--- config.mk ---
export PLATFORM = ihp-sg13g2
export DESIGN_NAME = zle_arb2
export DESIGN_NICKNAME = d
export VERILOG_FILES = /design/src/rtl/zle_arb2.sv
export SDC_FILE = /design/constraint.sdc
export NUM_CORES = 1
export LEC_CHECK = 0
export ABC_CLOCK_PERIOD_IN_PS = 2300
export BUFFER_PORTS_ARGS = -buffer_cell sg13g2_buf_2
export CAP_MARGIN = 10
export CELL_PAD_IN_SITES_DETAIL_PLACEMENT = 0
export CELL_PAD_IN_SITES_GLOBAL_PLACEMENT = 1
export CORE_AREA = 18 18 81 84
export CTS_BUF_LIST = sg13g2_buf_8
export DETAILED_ROUTE_END_ITERATION = 6
export DIE_AREA = 0 0 99 102
export GPL_TIMING_DRIVEN = 0
export PLACE_DENSITY_LB_ADDON = 0.1
export SYNTH_ARGS = -nofsm -noshare
export SYNTH_HDL_FRONTEND = slang
export SYNTH_SLANG_ARGS = --single-unit
--- constraint.sdc ---
create_clock -name clock -period 2.3 [get_ports clock]
set_input_delay 0.23 -clock clock [delete_from_list [all_inputs] [get_ports clock]]
set_output_delay 0.23 -clock clock [all_outputs]
set_load 0.005 [all_outputs]
--- src/rtl/zle_arb2.sv ---
// Two-input stream arbiter: grants one producer for a whole EOS-delimited
// segment, alternating round-robin between segments; o_s tags the source.
module zle_arb2 #(
    parameter int W        = 2,
    parameter int CW       = 8,
    parameter int MAXBURST = 0
) (
    input  logic         clock,
    input  logic         reset,
    input  logic [W-1:0] i0_d,
    input  logic         i0_e,
    input  logic         i0_v,
    output logic         i0_b,
    input  logic [W-1:0] i1_d,
    input  logic         i1_e,
    input  logic         i1_v,
    output logic         i1_b,
    output logic [W-1:0] o_d,
    output logic         o_e,
    output logic         o_v,
    input  logic         o_b,
    output logic         o_s
);

    typedef enum logic [1:0] {IDLE, G0, G1} st_t;

    localparam bit            LIMITED = (MAXBURST != 0);
    localparam logic [CW-1:0] CNT_END = CW'(MAXBURST - 1);
    localparam logic [CW-1:0] CNT_MAX = '1;

    st_t           st, st_nxt;
    logic          last, last_nxt;
    logic [CW-1:0] cnt, cnt_nxt;

    // Shared view of whichever input is granted; only meaningful in G0/G1.
    logic         k;
    logic         g_v, g_e, other_v, xfer, release_seg;
    logic [W-1:0] g_d;

    always_ff @(posedge clock or posedge reset) begin
        if (reset) begin
            st   <= IDLE;
            last <= 1'b1;
            cnt  <= '0;
        end else begin
            // NOTE: state registers use non-blocking assignments so every
            // flop samples the pre-edge values computed by the comb block.
            st   <= st_nxt;
            last <= last_nxt;
            cnt  <= cnt_nxt;
        end
    end

    always_comb begin
        // NOTE: every comb output gets a default first, so no path through
        // the case statement can leave a signal unassigned and infer a latch.
        st_nxt      = st;
        last_nxt    = last;
        cnt_nxt     = cnt;
        o_d         = '0;
        o_e         = 1'b0;
        o_v         = 1'b0;
        o_s         = 1'b0;
        i0_b        = 1'b1;
        i1_b        = 1'b1;
        k           = (st == G1);
        g_v         = k ? i1_v : i0_v;
        g_e         = k ? i1_e : i0_e;
        g_d         = k ? i1_d : i0_d;
        other_v     = k ? i0_v : i1_v;
        xfer        = 1'b0;
        release_seg = 1'b0;

        case (st)
            IDLE: begin
                if (i0_v && i1_v) st_nxt = last ? G0 : G1;
                else if (i0_v)    st_nxt = G0;
                else if (i1_v)    st_nxt = G1;
            end
            G0, G1: begin
                o_d = g_d;
                o_e = g_e;
                o_v = g_v;
                o_s = k;
                if (k) i1_b = o_b;
                else   i0_b = o_b;

                xfer        = g_v && !o_b;
                release_seg = xfer && (g_e || (LIMITED && cnt == CNT_END));

                if (release_seg) begin
                    // Re-arbitrate with this input as last: the other side wins
                    // if it is waiting, so back-to-back switches cost no bubble.
                    last_nxt = k;
                    cnt_nxt  = '0;
                    if (other_v)  st_nxt = k ? G0 : G1;
                    else if (g_v) st_nxt = st;
                    else          st_nxt = IDLE;
                end else if (xfer && cnt != CNT_MAX) begin
                    cnt_nxt = cnt + 1'b1;
                end
            end
            default: st_nxt = IDLE;
        endcase
    end

endmodule

--- ihp-sg13g2_excerpts/config.mk ---
# Excerpt of ihp-sg13g2/config.mk
# The design's config.mk overrides what is set with ?=.
export DONT_USE_CELLS += \
sg13g2_lgcp_1 \
sg13g2_sighold \
sg13g2_slgcp_1 \
sg13g2_dfrbp_2
export IO_PLACER_V ?= Metal2
export IO_PLACER_H ?= Metal3
export MIN_ROUTING_LAYER    ?= Metal2
export MAX_ROUTING_LAYER    ?= Metal5
--- ihp-sg13g2_excerpts/tech.lef ---
# Excerpt of ihp-sg13g2/lef/sg13g2_tech.lef
LAYER Metal2
  TYPE ROUTING ;
  DIRECTION VERTICAL ;
  PITCH 0.48 ;
  WIDTH 0.20 ;
END Metal2
LAYER Metal3
  TYPE ROUTING ;
  DIRECTION HORIZONTAL ;
  PITCH 0.42 ;
  WIDTH 0.20 ;
END Metal3
LAYER Metal4
  TYPE ROUTING ;
  DIRECTION VERTICAL ;
  PITCH 0.48 ;
  WIDTH 0.20 ;
END Metal4
LAYER Metal5
  TYPE ROUTING ;
  DIRECTION HORIZONTAL ;
  PITCH 0.42 ;
  WIDTH 0.20 ;
END Metal5
# Excerpt of ihp-sg13g2/lef/sg13g2_stdcell.lef
SITE CoreSite
  CLASS CORE ;
  SIZE 0.48 BY 3.78 ;
END CoreSite
--- ihp-sg13g2_excerpts/setRC.tcl ---
# Excerpt of ihp-sg13g2/setRC.tcl
# Resistance in kohm and capacitance in pF, per um of wire. Final timing uses extracted values instead.
set_layer_rc -layer Metal2 -resistance 2.53519E-03 -capacitance 1.69121E-04
set_layer_rc -layer Metal3 -resistance 1.54329E-03 -capacitance 1.82832E-04
set_layer_rc -layer Metal4 -resistance 6.31424E-04 -capacitance 1.66454E-04
set_layer_rc -layer Metal5 -resistance 6.84051E-04 -capacitance 8.57431E-05
set_wire_rc -signal -resistance 2.07259E-03 -capacitance 1.73072E-04
set_wire_rc -clock -resistance 2.48603E-03 -capacitance 1.44812E-04
--- ihp-sg13g2_excerpts/cells.lib ---
/* Parts of the Liberty data used for synthesis and timing (excerpt, values as in the source).
   Cells: for some kinds of gate, the type with the most total area after synthesis (run 1). Some
   cells of the worst setup path after synthesis (run 1) are included. Some of that path's arcs have
   their delay table, with only the index points near the path's slews and loads. Of an arc's
   conditions, only those that set its delay on the path are kept. Further tables are examples, with
   their first few index points only. Other cells, attributes and tables are omitted. */
/* ihp-sg13g2/lib/sg13g2_stdcell_typ_1p20V_25C.lib */
library (sg13g2_stdcell_typ_1p20V_25C) {
  delay_model : table_lookup;
  capacitive_load_unit (1,pf);
  leakage_power_unit : "1pW";
  time_unit : "1ns";
  voltage_unit : "1V";
  input_threshold_pct_fall : 50;
  input_threshold_pct_rise : 50;
  nom_temperature : 25;
  nom_voltage : 1.2;
  output_threshold_pct_fall : 50;
  output_threshold_pct_rise : 50;
  slew_lower_threshold_pct_fall : 20;
  slew_lower_threshold_pct_rise : 20;
  slew_upper_threshold_pct_fall : 80;
  slew_upper_threshold_pct_rise : 80;
  operating_conditions (sg13g2_stdcell_typ_1p20V_25C) {
    process : 1;
    temperature : 25;
    voltage : 1.2;
  }
  power_lut_template (POWER_7x7ds1) {
    variable_1 : input_transition_time;
    variable_2 : total_output_net_capacitance;
  }
  lu_table_template (TIMING_DELAY_7x7ds1) {
    variable_1 : input_net_transition;
    variable_2 : total_output_net_capacitance;
  }
  power_lut_template (passive_POWER_7x1ds1) {
    variable_1 : input_transition_time;
  }
  cell (sg13g2_a221oi_1) {
    area : 14.5152;
    pin (Y) {
      direction : "output";
      function : "!((A1*A2)+(B1*B2)+C1)";
      timing () {
        related_pin : "A2";
        timing_sense : negative_unate;
        timing_type : combinational;
        when : "(A1 * B1 * !B2 * !C1)";
        cell_rise (TIMING_DELAY_7x7ds1) {
          index_1 ("0.174, 0.3294");
          index_2 ("0.001, 0.0234, 0.039");
          values ( \
            "0.16945, 0.373222, 0.510878", \
            "0.200227, 0.415539, 0.554807" \
          );
        }
      }
    }
    pin (A1) {
      direction : "input";
      capacitance : 0.00296655;
    }
    pin (A2) {
      direction : "input";
      capacitance : 0.00300247;
    }
    pin (B1) {
      direction : "input";
      capacitance : 0.00292453;
    }
    pin (B2) {
      direction : "input";
      capacitance : 0.00302059;
    }
    pin (C1) {
      direction : "input";
      capacitance : 0.0028559;
    }
  }
  cell (sg13g2_a22oi_1) {
    area : 10.8486;
    cell_leakage_power : 138.865;
    pin (Y) {
      direction : "output";
      function : "!((A1*A2)+(B1*B2))";
    }
    pin (A1) {
      direction : "input";
      capacitance : 0.00310361;
    }
    pin (A2) {
      direction : "input";
      capacitance : 0.00309569;
    }
    pin (B1) {
      direction : "input";
      capacitance : 0.00303787;
    }
    pin (B2) {
      direction : "input";
      capacitance : 0.00301539;
    }
  }
  cell (sg13g2_dfrbpq_1) {
    area : 48.9888;
    cell_leakage_power : 510.516;
    pin (Q) {
      direction : "output";
      function : "IQ";
      timing () {
        related_pin : "CLK";
        timing_sense : non_unate;
        timing_type : rising_edge;
        cell_rise (TIMING_DELAY_7x7ds1) {
          index_1 ("0.0186, 0.0966");
          index_2 ("0.001, 0.0234, 0.039");
          values ( \
            "0.156312, 0.221556, 0.264872", \
            "0.193883, 0.259702, 0.303134" \
          );
        }
      }
    }
    pin (CLK) {
      direction : "input";
      capacitance : 0.00276968;
      internal_power () {
        rise_power (passive_POWER_7x1ds1) {
          index_1 ("0.0186, 0.0966");
          values ( \
            "0.0110468, 0.0106605" \
          );
        }
      }
    }
    pin (D) {
      direction : "input";
      capacitance : 0.00141962;
    }
    pin (RESET_B) {
      direction : "input";
      capacitance : 0.00508666;
    }
    ff (IQ,IQN) {
      clear : "RESET_B'";
      clocked_on : "CLK";
      next_state : "D";
    }
  }
  cell (sg13g2_inv_1) {
    area : 5.4432;
    cell_leakage_power : 63.0032;
    pin (Y) {
      direction : "output";
      function : "!(A)";
      internal_power () {
        related_pin : "A";
        rise_power (POWER_7x7ds1) {
          index_1 ("0.0186, 0.0966, 0.174");
          index_2 ("0.001, 0.0234");
          values ( \
            "0.00151837, 0.00195253", \
            "0.00151792, 0.00171085", \
            "0.0017014, 0.00165515" \
          );
        }
      }
    }
    pin (A) {
      direction : "input";
      capacitance : 0.00286745;
    }
  }
  cell (sg13g2_nand2b_1) {
    area : 9.072;
    pin (Y) {
      direction : "output";
      function : "!(!A_N*B)";
      timing () {
        related_pin : "A_N";
        timing_sense : positive_unate;
        timing_type : combinational;
        cell_rise (TIMING_DELAY_7x7ds1) {
          index_1 ("0.0966, 0.174, 0.3294");
          index_2 ("0.001, 0.0234");
          values ( \
            "0.0854411, 0.151485", \
            "0.106475, 0.173123", \
            "0.136113, 0.205001" \
          );
        }
      }
    }
    pin (A_N) {
      direction : "input";
      capacitance : 0.00224218;
    }
    pin (B) {
      direction : "input";
      capacitance : 0.00302537;
    }
  }
  cell (sg13g2_nand3b_1) {
    area : 12.7008;
    cell_leakage_power : 134.524;
    pin (Y) {
      direction : "output";
      function : "!(!A_N*B*C)";
    }
    pin (A_N) {
      direction : "input";
      capacitance : 0.00222256;
    }
    pin (B) {
      direction : "input";
      capacitance : 0.00297309;
    }
    pin (C) {
      direction : "input";
      capacitance : 0.00298984;
    }
  }
  cell (sg13g2_nand4_1) {
    area : 10.8864;
    pin (Y) {
      direction : "output";
      function : "!(A*B*C*D)";
      timing () {
        related_pin : "D";
        timing_sense : negative_unate;
        timing_type : combinational;
        cell_fall (TIMING_DELAY_7x7ds1) {
          index_1 ("0.0966, 0.174");
          index_2 ("0.001, 0.0234, 0.039");
          values ( \
            "0.108794, 0.289985, 0.412895", \
            "0.1265, 0.313436, 0.436884" \
          );
        }
      }
    }
    pin (A) {
      direction : "input";
      capacitance : 0.00287103;
    }
    pin (B) {
      direction : "input";
      capacitance : 0.00301034;
    }
    pin (C) {
      direction : "input";
      capacitance : 0.00302907;
    }
    pin (D) {
      direction : "input";
      capacitance : 0.00299934;
    }
  }
  cell (sg13g2_nor2b_2) {
    area : 12.7008;
    pin (Y) {
      direction : "output";
      function : "!(A+!B_N)";
      timing () {
        related_pin : "B_N";
        timing_sense : positive_unate;
        timing_type : combinational;
        cell_rise (TIMING_DELAY_7x7ds1) {
          index_1 ("0.0186, 0.0966, 0.174");
          index_2 ("0.001, 0.0468");
          values ( \
            "0.0785573, 0.213982", \
            "0.116584, 0.252127", \
            "0.14183, 0.278166" \
          );
        }
      }
    }
    pin (A) {
      direction : "input";
      capacitance : 0.00567165;
    }
    pin (B_N) {
      direction : "input";
      capacitance : 0.00268047;
    }
  }
}
# Word-level counts from Yosys, hierarchy flattened
# Cells that the tools add are included.
[op_classes] n_eq_ne=5 mux=21 n_reduce_logical=8
[op_table] op="2-to-1 mux 2 bit" n=10
[op_table] op="2-to-1 mux 1 bit" n=10
[op_table] op="!= test 4 bit (second input constant)" n=1
[op_table] op="one-hot mux 2 bit (2 select lines)" n=1
[op_table] op="logical AND 1 bit" n=3
[op_table] op="!= test 3 bit (second input constant)" n=1
[op_table] op="AND reduction 3 bit" n=1
[op_table] op="== test 2 x 1 -> 1 bit (second input constant)" n=1
[op_table] op="== test 2 bit (second input constant)" n=1
[op_table] op="logical NOT 2 bit" n=1
[op_table] op="!= test 2 bit (second input constant)" n=1
[op_table] op="AND reduction 2 bit" n=1
[op_table] op="OR reduction 2 bit" n=1
[op_table] op="logical NOT 1 bit" n=1
[totals] ff_bits=3 output_inout_bits=7 word_cells=36

# Longest topological paths before layout
# Gate-level depths: netlist (run 1).
[logic_depth] ltp_word=6 depth_mapped=5 mapped_depth_nobuf=4

# Worst setup path after synthesis (run 1)
# Ideal clock, no wire load.
[synth_path] path_type="register to register" start="register st[1]" end="register st[0]" setup_ps=120 t_arrival_ps=886 t_required_ps=2180 path_slack_ps=1294 path_stages_with_launch=5 synth_period_minus_slack_ps=1006 cell_sequence="dfrbpq_1 nor2b_2 nand4_1 a221oi_1 nand2b_1"
[synth_via] elab_chain_cells=6 word_cells_on_any_way=17 classes_between="eq/ne: 5; mux: 7; reduce/logical: 5"
[synth_rtl] item="start, declared" line="31" text="st_t st, st_nxt;"
[synth_rtl] item="start signal, assigned" line="48" text="st <= st_nxt;"
[synth_rtl] item="== test 2 bit" line="66, 74"
[synth_rtl] item="2-to-1 mux 1 bit" line="67" text="g_v = k ? i1_v : i0_v;"
[synth_rtl] item="logical AND 1 bit" line="88" text="xfer = g_v && !o_b;"
[synth_rtl] item="logical AND 1 bit" line="89" text="release_seg = xfer && (g_e || (LIMITED && cnt == CNT_END));"
[synth_rtl] item="!= test 2 bit (no line)"
[synth_rtl] item="AND reduction 3 bit (no line)"
# Several ways; a longest one is shown, not always the timed one. The select of a mux whose other input is x is not followed.
# A chain may end at the register's enable or synchronous reset.

# Final worst setup path (run 1)
[layout_path] start="register st[0]" end="output o_d[1]"
[layout_via] elab_chain_cells=3 word_cells_on_any_way=5 classes_between="eq/ne: 2; mux: 2; reduce/logical: 1"
[layout_rtl] item="== test 2 bit or == test 2 x 1 -> 1 bit (tied branches)" line="66, 74"
[layout_rtl] item="2-to-1 mux 2 bit or OR reduction 2 bit (tied branches)" line="69, 74"
[layout_rtl] item="2-to-1 mux 2 bit (*)" line="74" text="case (st)"
[layout_rtl] item="end, declared" line="18" text="output logic [W-1:0] o_d,"
# Every way passes the cells marked *; elsewhere a longest branch is shown, timed or not.

# Cells and area after synthesis (run 1), for the excerpt's cell types
[synth_cell_usage] cell_type="dfrbpq_1" n=3 total_area_um2=147.0
[synth_cell_usage] cell_type="inv_1" n=8 total_area_um2=43.5
[synth_cell_usage] cell_type="a22oi_1" n=4 total_area_um2=43.4
[synth_cell_usage] cell_type="nand3b_1" n=2 total_area_um2=25.4
[synth_cell_usage] cell_type="nand4_1" n=2 total_area_um2=21.8
[synth_cell_usage] cell_type="nand2b_1" n=2 total_area_um2=18.1
[synth_cell_usage] cell_type="a221oi_1" n=1 total_area_um2=14.5
[synth_cell_usage] cell_type="nor2b_2" n=1 total_area_um2=12.7
[synth_cell_usage] cell_type="types not in the excerpt (11)" n=17 total_area_um2=194.1
[synth_cell_usage] cell_type="total" n=40 total_area_um2=520.6

# Cell delays on the worst setup path before layout (run 1)
# Ideal clock, no wire load.
[synth_launch] path_type="register to register" launch_clock_arrival_ns=0.0000
[synth_path_arcs] cell_type="dfrbpq_1" arc="CLK->Q" edge_in_out="rise->rise" in_slew_ns=0.0000 load_pF=0.0226 arc_delay_ns=0.2102 t_out_ns=0.2102
[synth_path_arcs] cell_type="nor2b_2" arc="B_N->Y" edge_in_out="rise->rise" in_slew_ns=0.1001 load_pF=0.0232 arc_delay_ns=0.1835 t_out_ns=0.3937
[synth_path_arcs] cell_type="nand4_1" arc="D->Y" edge_in_out="rise->fall" in_slew_ns=0.1132 load_pF=0.0141 arc_delay_ns=0.2191 t_out_ns=0.6127
[synth_path_arcs] cell_type="a221oi_1" arc="A2->Y" edge_in_out="fall->rise" in_slew_ns=0.1894 load_pF=0.0023 arc_delay_ns=0.1841 t_out_ns=0.7969
[synth_path_arcs] cell_type="nand2b_1" arc="A_N->Y" edge_in_out="rise->rise" in_slew_ns=0.1060 load_pF=0.0014 arc_delay_ns=0.0892 t_out_ns=0.8861
[synth_capture] t_arrival_ns=0.8861 t_required_ns=2.1802 path_slack_ns=1.2941

==> results of run 1 <==
through the flow:
stage	utilization (%)	std cells	area [um2]
final	18.9	62	758
after global routing	18.9	62	758
after CTS	18.9	62	758
after detailed placement	17.0	58	682
after global placement	16.8	57	675
after floorplan	-	40	521
registers in the layout, summed over array words and instances, names as in the netlist:
register  flops
last          1
st            2
layer usage:
| metal | vias to the layer above | GRT usage (%) |
|---|---|---|
| Metal5 | - | 0 |
| Metal4 | 0 | 0 |
| Metal3 | 2 | 4.42 |
| Metal2 | 165 | 4.51 |
| Metal1 | 188 | - |
cell families (layout without fill, tap and decap cells):
group	count (synthesis)	count (layout)
AND/OR/NAND/NOR	18	18
AO/OA/AOI/OAI	10	10
buffers and inverters	9	31
flip-flops	3	3
cells in the final DEF (no fill, tap or decap), types with 2 or more instances in the layout:
master and instances:
a21o_1 2, a21oi_1 2, a22oi_1 4, buf_2 17, buf_8 4, dfrbpq_1 3
inv_1 9, nand2_1 3, nand2b_1 2, nand3b_1 2, nand4_1 2, nor2_1 2
nor2b_1 2
worst paths after layout:
check / from / end / slack, ns
setup / recovery: st[0] / o_d[1] / 1.03
hold / removal: last / last / 0.33
setup reg to reg: st[0] / st[0] / 1.04
hold reg to reg: last / last / 0.33
max in group asynchronous: reset / last / 1.92
min in group asynchronous: reset / st[0] / 0.36
cell type report:
class,count,area (um2)
fill,302,3250
multi-input combinational,28,307
timing repair buffer,18,161
sequential,3,147
clock buffer,3,70.8
inverter,8,43.5
buffer,1,23.6
clock inverter,1,5.44
worst max-delay path, stage by stage (launching register included):
cell      delay (ns)
dfrbpq_1        0.18
buf_8           0.07
buf_1           0.15
nor2b_1         0.29
a22oi_1         0.11
inv_1           0.05
buf_2           0.07
synth_stat cells, drive strengths merged, types with 2 or more instances:
master	n	share of area (%)
nor2b	3	5.9
nand3b	2	4.9
a22oi	4	8.3
nor2	2	2.8
inv	8	8.4
a21oi	2	3.5
nand2b	2	3.5
dfrbpq	3	28
nand4	2	4.2
a21o	2	4.9
nand2	3	4.2
nor4	2	6.3
power breakdown:
part           total [mW]  internal (mW)  switching, mW
logic               0.183          0.103         0.0797
registers           0.126          0.107         0.0188
clock network       0.120         0.0966         0.0235
total               0.429          0.307          0.122
==> metrics.cfg, run 1 <==
[clocking]
cts_setup_buffers = 0
path_clk_slew_ns = 0.02
htree_levels = 1
cts_buffers = 3
hold_buffers = 0
clk_path_buf_depth = 2
worst_skew_pair.late_latency_ns = 0.12
cts-root-buf = buf_8
tritoncts = built
cts_sinks = 3
post_cts_resized = 0

[logic_synthesis]
synth_nets = 51
synth_comb_area_leader = simple AND/OR/NAND/NOR gates
synthXorXnorAreaFrac_pct = 0
yosys_warnings = 1
yosysSeqAreaShare_pct = 28.2
synthFlopType = dfrbpq_1
muxShareOfSynthArea_pct = 0
synth_area_um2 = 521
synth_simple_gate_area_share_pct = 37.6
synthDistinctLibCells = 19
synthesis.instances = 40
syn_area_per_cell_um2 = 13.0
synth_compound_area_share_pct = 21.2
yosys_register_bits = 3

[sta]
grt_setup_unrepaired = no
fin_skew_ns = 0.000510
period_minus_slack_ns = 1.27
max_slew_margin_pct = 89.3
timing.final.crit_share_pct = 55.4
tns_ns = 0
hold_slack_ns = 0.332
finalSetupViolations = 0
hold_violations = 0
tightestPinTransition_ns = 0.268
layout_setup_ws_ns = 1.03
drv_fanout = 0
clock.fmax_ghz = 0.784
slew_viol_final = 0

[floorplan]
fp.dieH_um = 102
initial_core_util_pct = 13.0
rows = 17
core_mm2 = 0.00401
dieArea_mm2 = 0.0101
die_x_um = 99
tapCellCount = 0
pin_count = 18

[global_routing]
antenna_found_initial = 0
grt_usage_pct = 2.24
grt_remaining_overflow = 0
grt_max_degree = 9
grt_pass1_vias = 390
grt_pass1_wl_mm = 2.43

[placement]
dpl.hpwl_mm = 1.25
place_congestion = 0.549
pre_cts_ws_ns = 1.07
port_buffers = 17

[setup_path]
critPathMaxFanout = 8
worstSetupPathType = reg -> out
critPathArrivalTime_ns = 1.04
start_kind = flop
crit_required_ns = 2.07
reg2reg_depth = 6
worst_setup_path_end_kind = output pin

[finish]
syn2layout_area_growth_pct = 45.6
final_nets = 74
diodes = 0
drive_above_1_share_pct = 40.3

[route]
vias = 355
dr_wl_metal3_um = 833
wl_metal2_um = 633
initialDrtViolationCount = 29
wl_per_cell_um = 23.7
wl_metal4_um = 3
antenna_left = 0
drcViolationCount = 0
highest_layer = Metal4
viasPerCell = 5.73
drt_wl_total_mm = 1.47
dr.pass1.iters = 2

[power]
irDropWorstVdd_mv = 3.36
power_density_mw_per_mm2 = 566
p_leak_nw = 205
total_power_mw = 0.429

[run_status]
run_status = finished clean

[min_path]
hold_class = reg -> reg
hold_depth = 1

[run]
cap_viol_max_count = 0

No activity file was read; power rests on OpenSTA's default activity.
==> inputs of run 2 (changes only) <==
ABC_CLOCK_PERIOD_IN_PS = 1040   (was 2300)
clock period = 1.04 ns   (was 2.3 ns; I/O delays follow)
==> run 2 against run 1 <==
  * Worst hold slack lost 0.098 ns
  * Register-to-register slack lost 0.97 ns
  * Non-clock buffer count grew 4
  * Critical path type is now reg -> reg
  * Clock power grew 120%
  * Power grew 130%
  * Global-route usage is essentially flat
  * Worst setup slack lost 0.96 ns
  * Sequential power grew 130%
  * Critical endpoint is now st[1]
  * Count of clock-buffer cells in the layout is the same
==> metrics.cfg, run 2 (synthesis results as in run 1) <==
[run_status]
run_status = finished clean

[floorplan]
fp.dieH_um = 102
rows = 17
die_x_um = 99
dieArea_mm2 = 0.0101
core_mm2 = 0.00401
initial_core_util_pct = 13.0
tapCellCount = 0
pin_count = 18

[power]
irDropWorstVdd_mv = 9.93
power.switching_mw = 0.278
p_leak_nw = 203
switching_share_pct = 28.0
clkPwrFrac_pct = 26.8
intPower_mw = 0.714
p_comb_share_pct = 44.6
power_density_mw_per_mm2 = 1230
p_seq_share_pct = 28.6

[route]
dr.pass1.iters = 4
wl_metal4_um = 10
vias = 371
antenna_left = 0
wl_metal2_um = 646
initialDrtViolationCount = 17
highest_layer = Metal4
viasPerCell = 5.62
drt_wl_total_mm = 1.50
wl_per_cell_um = 22.7
dr_wl_metal3_um = 838
drcViolationCount = 0

[placement]
place_inst = 58
place_congestion = 0.549
port_buffers = 17
dpl.hpwl_mm = 1.25
pre_cts_ws_ns = -0.194

[finish]
final_cell_mix = 19 x buf_2, 9 x inv_1, 4 x buf_8, 4 x a22oi_1, 3 x nand2_1
fill_cells = 302
layout_commonest_cell = buf_2
largest_reg_flops = 2
reg.largest.list = st x2, last x1
largest_register = st
diodes = 0
finalNonFillerCells = 66
finish.utilization_pct = 20.0
drive_above_1_share_pct = 45.5
syn2layout_area_growth_pct = 54.4
final_nets = 78

[sta]
fin_skew_ns = 0.000513
drv_fanout = 0
hold_slack_ns = 0.234
timing.final.crit_share_pct = 93.7
clock.fmax_ghz = 1.03
layout_setup_ws_ns = 0.0653
grt_setup_unrepaired = yes
hold_violations = 0
finalSetupViolations = 0
tns_ns = 0
slew_viol_final = 0
period_minus_slack_ns = 0.975
max_slew_margin_pct = 92.6
tightestPinTransition_ns = 0.187

[setup_path]
r2r_start = st[0]
critPathMaxFanout = 8
critPathArrivalTime_ns = 0.97
worst_setup_path_end_kind = flop
crit_required_ns = 1.03
start_kind = flop
r2r_end = st[1]
reg2reg_depth = 8
rrSetupSlack_ns = 0.07
worstSetupPathType = reg -> reg

[clocking]
worst_skew_pair.late_latency_ns = 0.12
tritoncts = built
cts_buffers = 3
htree_levels = 1
cts-root-buf = buf_8
clk_path_buf_depth = 2
cts_sinks = 3
path_clk_slew_ns = 0.02

[global_routing]
antenna_found_initial = 0
grt_max_degree = 9
grt_remaining_overflow = 0
grt_usage_pct = 2.26
grt_pass1_wl_mm = 2.46
grt_pass1_vias = 396

[run]
cap_viol_max_count = 0

[min_path]
hold_class = in -> async

[run 2: final cells by class]
type | instances | area, um2 | area share (%)
multi-input combinational | 28 | 310 | 38.6
timing repair buffer | 22 | 201 | 25.1
sequential | 3 | 149 | 18.5
clock buffer | 3 | 70.8 | 8.80
inverter | 8 | 43.5 | 5.42
buffer | 1 | 23.6 | 2.93
clock inverter | 1 | 5.44 | 0.677
[run 2: layer usage]
layer   up-vias  GRT usage [%]
Metal1      196              -
Metal2      169           4.70
Metal3        6           4.35
Metal4        0              0
Metal5        -              0
[run 2: stage by stage]
stage	power, mW	instance area, um2
global route	1.06	804
detailed placement	0.692	682
finish	0.992	804
global placement	0.695	675
CTS	0.992	787
floorplan	0.531	521
[run 2: worst max-delay path, cell delays in order (launching register included)]
cell	delay, ns
dfrbpq_1	0.18
buf_8	0.08
buf_4	0.09
nor2b_2	0.08
nand4_1	0.09
buf_2	0.11
buf_2	0.08
a21oi_1	0.09
nor4_2	0.06
[run 2: worst max path at each step]
stage / start / endpoint / slack [ns]
2_1_floorplan: st[1] / st[0] / 0.03
3_3_place_gp: st[1] / st[0] / -0.19
3_5_place_dp: st[0] / st[0] / -0.19
4_1_cts: st[1] / st[1] / 0.01
5_1_grt: st[0] / st[1] / -0.001
6_report: st[0] / st[1] / 0.07
[run 2: power groups by stage]
stage	registers, mW	logic [mW]	clock network, mW
after floorplan	0.264	0.267	0
final	0.284	0.442	0.266
after CTS	0.281	0.441	0.270
after detailed placement	0.280	0.412	0
after global placement	0.284	0.412	0
after global routing	0.290	0.490	0.278
[run 2: repair_timing]
action                     CTS  global route
setup buffers                3             1
setup endpoints to repair    8             7
resized for setup            2             2
pin swaps                    1             2
hold buffers                 0             0
